### config.mk
export PLATFORM = asap7
export DESIGN_NAME = uart_tx_buffered
export DESIGN_NICKNAME = d
export VERILOG_FILES = /design/src/rtl/uart_pkg.sv /design/src/rtl/uart_sync_fifo.sv /design/src/rtl/uart_tx_buffered.sv
export SDC_FILE = /design/constraint.sdc
export NUM_CORES = 1
export LEC_CHECK = 0
export ABC_AREA = 1
export BUFFER_PORTS_ARGS = -buffer_cell BUFx2_ASAP7_75t_R
export CORE_MARGIN = 0.5
export CORE_UTILIZATION = 30
export CORNER = WC
export DETAILED_ROUTE_END_ITERATION = 10
export GPL_TIMING_DRIVEN = 0
export SETUP_SLACK_MARGIN = 40.0
export SYNTH_ARGS = -nofsm -noshare
export SYNTH_HDL_FRONTEND = slang
export SYNTH_SLANG_ARGS = --single-unit
### constraint.sdc
# times in ps, capacitances in fF
create_clock -name clk_i -period 530 [get_ports clk_i]
set_input_delay 79.5 -clock clk_i [delete_from_list [all_inputs] [get_ports clk_i]]
set_output_delay 79.5 -clock clk_i [all_outputs]
set_load 3 [all_outputs]
### src/rtl/uart_pkg.sv
// Shared UART definitions: line FSM states and the bit-period helper.
package uart_pkg;

   typedef enum logic [2:0] {
      IDLE,
      START,
      DATA,
      PARITY,
      STOP
   } uart_state_t;

   function automatic int baud_period(int clk_khz, int bods);
      return (clk_khz * 1000) / bods;
   endfunction

endpackage

### src/rtl/uart_sync_fifo.sv
// Single-clock word FIFO; full/empty come straight from the registered count.
module uart_sync_fifo #(
   parameter int WIDTH = 8,
   parameter int DEPTH = 8
) (
   input  logic                     clk,
   input  logic                     rst,
   input  logic                     push,
   input  logic [WIDTH-1:0]         wdata,
   input  logic                     pop,
   output logic [WIDTH-1:0]         rdata,
   output logic                     full,
   output logic                     empty,
   output logic [$clog2(DEPTH):0]   count
);

   localparam int AW = $clog2(DEPTH);
   localparam logic [AW:0] ONE = 1;

   logic [WIDTH-1:0] mem [DEPTH];
   logic [AW-1:0]    wptr;
   logic [AW-1:0]    rptr;
   logic             do_push;
   logic             do_pop;

   assign full    = (count == (AW+1)'(DEPTH));
   assign empty   = (count == '0);
   assign do_push = push && !full && !rst;
   assign do_pop  = pop && !empty && !rst;
   assign rdata   = mem[rptr];

   always_ff @(posedge clk) begin
      if (do_push) begin
         mem[wptr] <= wdata;
      end
   end

   always_ff @(posedge clk) begin
      if (rst) begin
         wptr  <= '0;
         rptr  <= '0;
         count <= '0;
      end else begin
         if (do_push) begin
            wptr <= wptr + AW'(1);
         end
         if (do_pop) begin
            rptr <= rptr + AW'(1);
         end
         unique case ({do_push, do_pop})
            2'b10:   count <= count + ONE;
            2'b01:   count <= count - ONE;
            default: count <= count;
         endcase
      end
   end

endmodule

### src/rtl/uart_tx_buffered.sv
// Buffered UART transmitter: FIFO-fed frame serializer with optional even parity.
module uart_tx_buffered
   import uart_pkg::*;
#(
   parameter int CLK_KHZ     = 100000,
   parameter int BODS        = 9600,
   parameter int DATA_AMOUNT = 8,
   parameter int FIFO_DEPTH  = 8,
   parameter int PARITY_EN   = 0
) (
   input  logic                          clk_i,
   input  logic                          rst_i,
   input  logic                          valid_i,
   input  logic [DATA_AMOUNT-1:0]        data_i,
   output logic                          ready_o,
   output logic                          tx_o,
   output logic                          busy_o,
   output logic [$clog2(FIFO_DEPTH):0]   count_o
);

   localparam int PERIOD = baud_period(CLK_KHZ, BODS);
   localparam int CW     = $clog2(PERIOD + 1);
   localparam int BW     = $clog2(DATA_AMOUNT + 1);

   uart_state_t             state;
   logic [CW-1:0]           baud;
   logic [BW-1:0]           bit_idx;
   logic [DATA_AMOUNT-1:0]  shift;
   logic                    par;
   logic [DATA_AMOUNT-1:0]  head;
   logic                    full;
   logic                    empty;
   logic                    pop;
   logic                    tc;
   logic                    line;

   uart_sync_fifo #(
      .WIDTH (DATA_AMOUNT),
      .DEPTH (FIFO_DEPTH)
   ) u_fifo (
      .clk   (clk_i),
      .rst   (rst_i),
      .push  (valid_i),
      .wdata (data_i),
      .pop   (pop),
      .rdata (head),
      .full  (full),
      .empty (empty),
      .count (count_o)
   );

   assign ready_o = !full;
   assign tc      = (baud == CW'(PERIOD - 1));
   assign pop     = !empty && ((state == IDLE) || (state == STOP && tc));

   // tx_o lags the state by one edge, so every bit keeps a full period
   always_comb begin
      line = 1'b1;
      unique case (state)
         START:   line = 1'b0;
         DATA:    line = shift[0];
         PARITY:  line = par;
         default: line = 1'b1;
      endcase
   end

   always_ff @(posedge clk_i) begin
      if (rst_i) begin
         state   <= IDLE;
         baud    <= '0;
         bit_idx <= '0;
         shift   <= '0;
         par     <= 1'b0;
         tx_o    <= 1'b1;
         busy_o  <= 1'b0;
      end else begin
         tx_o <= line;
         unique case (state)
            IDLE: begin
               baud <= '0;
               if (!empty) begin
                  state  <= START;
                  shift  <= head;
                  par    <= ^head;
                  busy_o <= 1'b1;
               end
            end
            START: begin
               if (tc) begin
                  baud    <= '0;
                  bit_idx <= '0;
                  state   <= DATA;
               end else begin
                  baud <= baud + CW'(1);
               end
            end
            DATA: begin
               if (tc) begin
                  baud  <= '0;
                  shift <= shift >> 1;
                  if (bit_idx == BW'(DATA_AMOUNT - 1)) begin
                     state <= (PARITY_EN != 0) ? PARITY : STOP;
                  end else begin
                     bit_idx <= bit_idx + BW'(1);
                  end
               end else begin
                  baud <= baud + CW'(1);
               end
            end
            PARITY: begin
               if (tc) begin
                  baud  <= '0;
                  state <= STOP;
               end else begin
                  baud <= baud + CW'(1);
               end
            end
            STOP: begin
               if (tc) begin
                  baud <= '0;
                  // back-to-back frames: next start bit follows the stop bit
                  if (!empty) begin
                     state <= START;
                     shift <= head;
                     par   <= ^head;
                  end else begin
                     state  <= IDLE;
                     busy_o <= 1'b0;
                  end
               end else begin
                  baud <= baud + CW'(1);
               end
            end
            default: state <= IDLE;
         endcase
      end
   end

endmodule

==> results.md, run 1 <==
* Status: finished, final reports clean
* Hold Path Class: primary input to flip-flop
* Site Rows at 61
* Tcrit/Tclk final at around nine tenths
* Post-Syn Area at 83.8 um2
* Flops & latches, synth at 109
* Yosys top cell area share at 37.9%
* CP max FO at 5
* Actual slew at the worst max-slew pin at ~110 ps
* Max-cap violations at 0
* Wirelength per Cell at around 1.8 um
* Crit. End Element: flip-flop
* Post-synthesis cell type count at 38
* Die X-Extent at ~18 um
* Most frequent cell after synthesis: NOR2x1
* Initial drt markers at 93
* Tot Pwr at 0.752 mW
* # H-tree levels at 3
* Worst Setup Path Type: flip-flop to flip-flop
* Top cell type by total area after synthesis: DFFHQNx1
* I/O Buffers at 16
* Final WL at approximately 1500 um
* CTS max path bufs at 2
* Number of synthesis warnings at 1
* Fmax achieved at between 2000 and 2500 MHz
* Seq/Total Area, Yosys at a little under two fifths
* Ys flop type: DFFHQNx1
* Share of post-route cells with drive strength above 1 at a little over a fifth
* Final setup viols at 0
* Global-route wire length before repair at 2340 um
* CP Cell Sequence: NOR2x2 > AND2x2 > NAND2x1 > OAI21x1 > NAND3x1 > INVx2 > FAx1 > NAND2x1 > OA21x2 > AND2x2 > NOR2x1
* Largest net degree at the start of global routing at 19
* Critical Path RT at between 600 and 700 ps
* Number of clock buffers inserted by TritonCTS at 9
* Cells after Synth at about 650
* Die Y at about 18 um
* Peak supply drop at approximately 2200 uV
* Top area cells in the synthesized netlist: DFFHQNx1 38%, NOR2x1 14%, AO21x1 7.5%
* Max stage delay cell, worst path: DFFHQNx1
* Overall Global Routing Usage at 5.84%
* Vias in the first global route at roughly 4800
* Clock Latency Late Sink at 103 ps
* Core Box Area at 274 um2
* Hpwl dp at between 1000 and 1500 um
* RD Place Congestion at 0.541
* DIE AREA at approximately 310 um2
* Final min period at 469 ps
* Max-slew violations at 0
* Total iterations of the first detailed-routing run at 2
* Starting Density at 30.6%
* Final Util at around 34%
* RSZ-0062 raised after global routing: false
* Final hold violations at 0
* I/O pin count at 18
* Reg clk slew, reported paths at 50 ps
* Inserted Diodes at 0
* Setup ws final at ~60 ps
* GRT overflow at 0
* Syn Area/Cell at between 0.1 and 0.15 um2
* Setup TNS at 0 ps
* Worst Path Arrival at about 550 ps
* Synthesis-to-layout area growth at 10.6%
* DRT antenna net count at 0
* Vias per cell at 6.33
* Slew headroom at 64.6%
* Drt drc at 0
* DP Worst Slack at ~11 ps
* Clock sinks at 109
* Vias post-DR at roughly 5200
* Pwr/cell area at 8110 mW/mm2
* Clock Skew at roughly 9 ps
* CTS Root Cell: BUFx4
* CTS tree: done
* Synth async-reset ratio at 0%
* Final #Nets at ~710
* Max stage delay on crit path at approximately 100 ps
* Leak at ~1200 nW
* Mapped Nets at around 670
* Leading cell types by count after synthesis: 136 x NOR2x1, 109 x DFFHQNx1, 72 x AO21x1
* CP Launch Type: flip-flop
placed cells by master (no fill, tap or decap), types with 2 or more instances in the layout:
cell type  netlist  routed
AO21x1          72      72
BUFx3            3       3
OA211x2          3       3
OA21x2          26      26
XOR2x1           2       2
OAI21x1         34      34
NAND2x2          1       3
BUFx12f          7       7
BUFx2            8      41
AND2x2          12      12
BUFx4            0       9
DFFHQNx1       109     109
AO32x1           4       4
AND3x1          33      33
AND4x1           2       2
INVx2            3       4
NOR2x1         136     135
OR4x1            3       3
BUFx24           0       2
NOR2x2           3       4
INVx1           58      57
BUFx6f          16      16
XOR2x2           4       4
AO21x2           7       7
OR3x1            5       5
AOI21x1         42      42
NAND2x1         46      44
BUFx4f           3       3
power by group:
| part | internal (mW) | switching, mW | total [mW] |
|---|---|---|---|
| clock | 0.0646 | 0.0673 | 0.132 |
| combinational | 0.157 | 0.178 | 0.336 |
| sequential | 0.255 | 0.0285 | 0.283 |
registers in the layout, indices dropped and copies added, names as in the netlist, named ones only:
register	count
u_fifo.rptr	3
busy_o	1
par	1
shift	8
state	3
baud	14
u_fifo.mem	64
u_fifo.wptr	3
tx_o	1
u_fifo.count	4
bit_idx	4
metrics by stage:
step,hold WS (ps),cell area [um2],instances
after CTS,0.291,91.9,815
after detailed placement,87.2,88.5,792
final,21.6,92.7,824
after floorplan,83.7,83.8,654
after global placement,87.9,88.5,792
after global routing,13.9,92.7,824
path summary, 6_finish.rpt:
kind         slack [ps]  cells after the start       start          endpoint
max                  61                     11     baud[1]   u_fifo.count[2]
min                  22                      2   data_i[7]  u_fifo.mem[2][7]
max reg2reg          61                     11     baud[1]   u_fifo.count[2]
min reg2reg          92                      2  bit_idx[3]        bit_idx[3]
layout make-up:
class	count	area (um2)
buffer	37	5.37
fill	1298	181
inverter	62	2.92
tap	122	3.56
clock inverter	3	0.744
clock buffer	13	2.07
multi-input combinational	446	43.9
timing repair buffer	32	2.33
sequential	109	31.8
worst max-delay path: cells and delay by family (launching register included):
kind | cells | cell delay [ps]
AND/OR/NAND/NOR | 7 | 210
flip-flops | 1 | 104
buffers and inverters | 1 | 20
AO/OA/AOI/OAI | 2 | 63
adder cells (fa/ha/maj) | 1 | 46
cells by family after synthesis:
kind of cell / share of synthesized area, %
XOR/XNOR: 1.58
AND/OR/NAND/NOR: 26.5
buffers and inverters: 9.86
adder cells (fa/ha/maj): 0.244
flip-flops: 37.9
AO/OA/AOI/OAI: 23.9
per-layer routing:
| layer | track usage (%) | wire length (um) | vias to the layer above |
|---|---|---|---|
| M7 | 0 | 0 | - |
| M6 | 0 | 0 | 0 |
| M5 | 1.91 | 36 | 0 |
| M4 | 1.10 | 57 | 31 |
| M3 | 10.9 | 691 | 147 |
| M2 | 14.7 | 688 | 2835 |
| M1 | - | - | 2206 |
what timing repair did:
action                                 4_1_cts  5_1_grt
setup endpoints to repair                    2        2
pin swaps                                    2        4
gates resized for setup                      1        3
hold buffers                                 0        1
setup buffers                                7        8
endpoints found under the hold margin        0        1
No activity file was read; power rests on OpenSTA's default activity.
==> inputs of run 2 (changes only) <==
Settings changed: RECOVER_POWER set to 50.
==> run 2 against run 1 <==
Effect of this change:
- clock power hardly changed
- combinational power about the same
- sequential power hardly changed
- clock-buffer cell count is the same
- highest routed layer unchanged
==> results.md, run 2 (same netlist as run 1, synthesis figures left out) <==
* Inserted Diodes at 0 (unchanged)
* Fillers at 1305 (+0.54%)
* Total iterations of the first detailed-routing run at 3 (+1)
* Hold Path Class: primary input to flip-flop
* FF/Latch Area at 31.8 um2 (unchanged)
* Tcrit/Tclk final at 92.8% (+4.4 points)
* Multi-input logic area at 43.7 um2 (-0.43%)
* I/O pin count at 18 (unchanged)
* Routed wl M3 at 692 um (+0.14%)
* # H-tree levels at 3 (unchanged)
* Hold Path Sink: u_fifo.mem[2][7]
* Global-route wire length before repair at 2340 um (unchanged)
* Most frequent cells in the layout: 136 x NOR2x1, 109 x DFFHQNx1, 72 x AO21x1
* Fmax achieved at 2030 MHz (-4.7%)
* CP delay by family, top: simple AND/OR/NAND/NOR gates
* Wirelength per Cell at 1.79 um (+0.14%)
* Reg clk slew, reported paths at 50 ps (about the same)
* Vias per cell at 6.34 (about the same)
* Combinational share of power at 44.7% (about the same)
* Slew headroom at 62.0% (-2.6 points)
* CP Cell Sequence: INVx1 > NAND2x2 > NAND3x1 > NOR2x1 > AND3x1 > BUFx6f > BUFx12f > INVx1 > AND3x1
* Final min period at 492 ps (+23.2 ps)
* RD Place Congestion at 0.541 (unchanged)
* Top reg by flops: u_fifo.mem
* Wl on M2 at 688 um (unchanged)
* Biggest regs: u_fifo.mem (64), baud (14), shift (8)
* CTS Root Cell: BUFx4
* RR Startpoint: u_fifo.count[3]
* Final WL at 1480 um (+0.14%)
* Starting Density at 30.6% (unchanged)
* M4 wire len at 57 um (unchanged)
* GRT overflow at 0 (unchanged)
* Peak supply drop at 2230 uV (about the same)
* Max stage delay on crit path at 112 ps (+8 ps)
* CTS tree: done
* Max-cap violations at 0 (unchanged)
* Crit. End Element: flip-flop
* Critical Path RT at 613 ps (+5 ps)
* Worst Setup Path Type: flip-flop to flip-flop
* Hpwl dp at 1050 um (unchanged)
* Buffers & Inverters on Critical Path at 4 (+3)
* Setup TNS at 0 ps (unchanged)
* Final hold violations at 0 (unchanged)
* Vias in the first global route at 4774 (unchanged)
* CTS max path bufs at 2 (unchanged)
* Worst Path Arrival at 574 ps (+28 ps)
* Leak at 1180 nW (-2.2%)
* Reg power frac at 37.8% (about the same)
* Switching Share at 36.5% (about the same)
* Switch Pwr at 0.274 mW (-0.19%)
* Worst Hold Depth at 2 (unchanged)
* Number of clock buffers inserted by TritonCTS at 9 (unchanged)
* Clock Latency Late Sink at 103 ps (about the same)
* Drt drc at 0 (unchanged)
* Clock sinks at 109 (unchanged)
* Overall Global Routing Usage at 5.84% (unchanged)
* CP Launch Type: flip-flop
* DIE AREA at 314 um2 (unchanged)
* Final hold slack at 21.3 ps (-0.259 ps)
* Final #Nets at 709 (unchanged)
* Clock network power share at 17.6% (about the same)
* RSZ-0062 raised after global routing: false
* Flop2flop setup slack at 38 ps (-23 ps)
* Die X-Extent at 17.7 um (unchanged)
* Share of post-route cells with drive strength above 1 at 21.2% (-0.43 points)
* Max stage delay cell, worst path: DFFHQNx1
* I/O Buffers at 16 (unchanged)
* Reg2Reg Depth at 9 (-2)
* Int Power at 0.476 mW (-0.12%)
* Final setup viols at 0 (unchanged)
* Clock Skew at 8.76 ps (-0.180 ps)
* Top routing layer in use: M5
* Actual slew at the worst max-slew pin at 122 ps (+8.45 ps)
* Core Box Area at 274 um2 (unchanged)
* Die Y at 17.7 um (unchanged)
* CP max FO at 10 (+5)
* Synthesis-to-layout area growth at 9.85%
* Status: finished, final reports clean
* HP Start: data_i[7]
* Max reg flops at 64 (unchanged)
* Site Rows at 61 (unchanged)
* Vias post-DR at 5224 (+0.096%)
* Max-slew violations at 0 (unchanged)
* Pwr/cell area at 8150 mW/mm2 (+0.55%)
* Commonest non-fill, non-tap cell in the layout: NOR2x1
* Largest net degree at the start of global routing at 19 (unchanged)
* Initial drt markers at 88 (-5.4%)
* DRT antenna net count at 0 (unchanged)
* RR Endpoint: u_fifo.wptr[2]
## run 2: layer usage
layer | global-route usage, % | vias to the layer above
M3 | 10.9 | 134
M5 | 1.91 | 0
M1 | - | 2207
M4 | 1.10 | 31
M2 | 14.7 | 2852
M7 | 0 | -
M6 | 0 | 0
## run 2: worst register-to-register path, stage delays in order, from the launching register on
cell,delay (ps)
DFFHQNx1,112
INVx1,44
NAND2x2,25
NAND3x1,63
NOR2x1,69
AND3x1,42
BUFx6f,36
BUFx12f,35
INVx1,15
AND3x1,34
## run 2: worst max path at each step
| stage | start | to | slack [ps] | cells after the start |
|---|---|---|---|---|
| after global routing | u_fifo.count[3] | u_fifo.wptr[2] | 21 | 9 |
| after CTS | state[0] | u_fifo.count[2] | 41 | 11 |
| after detailed placement | state[1] | u_fifo.count[2] | 11 | 11 |
| after global placement | state[1] | u_fifo.count[2] | 17 | 11 |
| final | u_fifo.count[3] | u_fifo.wptr[2] | 38 | 9 |
| after floorplan | state[1] | u_fifo.count[2] | 43 | 11 |
## run 2: what timing repair did
action / 4_1_cts / 5_1_grt
hold buffers: 0 / 1
hold endpoints to repair: 0 / 1
setup endpoints to repair: 2 / 2
setup buffers: 7 / 8
gates resized for setup: 1 / 3
pin swaps: 2 / 4
## run 2: through the flow
step                      instances  area, um2  utilization, %  worst slack [ps]  power [mW]
final                           824       92.1            33.6              38.3       0.750
after global routing            824       92.1            33.6              21.0       0.779
after CTS                       815       91.9            33.6              40.7       0.751
after detailed placement        792       88.5            32.3              11.2       0.620
after global placement          792       88.5            32.3              16.6       0.619
after floorplan                 654       83.8               -              42.9       0.583
## run 2: power groups by stage
| stage | sequential, mW | combinational, mW | clock (mW) |
|---|---|---|---|
| 6_report | 0.283 | 0.335 | 0.132 |
| 3_3_place_gp | 0.293 | 0.327 | 0 |
| 5_1_grt | 0.286 | 0.353 | 0.140 |
| 4_1_cts | 0.284 | 0.332 | 0.135 |
| 2_1_floorplan | 0.290 | 0.293 | 0 |
| 3_5_place_dp | 0.293 | 0.327 | 0 |
## run 2: final cells by class
cell class                      count  share of cell area [%]
Sequential cell                   109                    34.5
Tap cell                          122                    3.86
Clock inverter                      3                   0.808
Inverter                           62                    3.15
Clock buffer                       13                    2.25
Timing Repair Buffer               32                    2.53
Buffer                             37                    5.35
Multi-Input combinational cell    446                    47.5
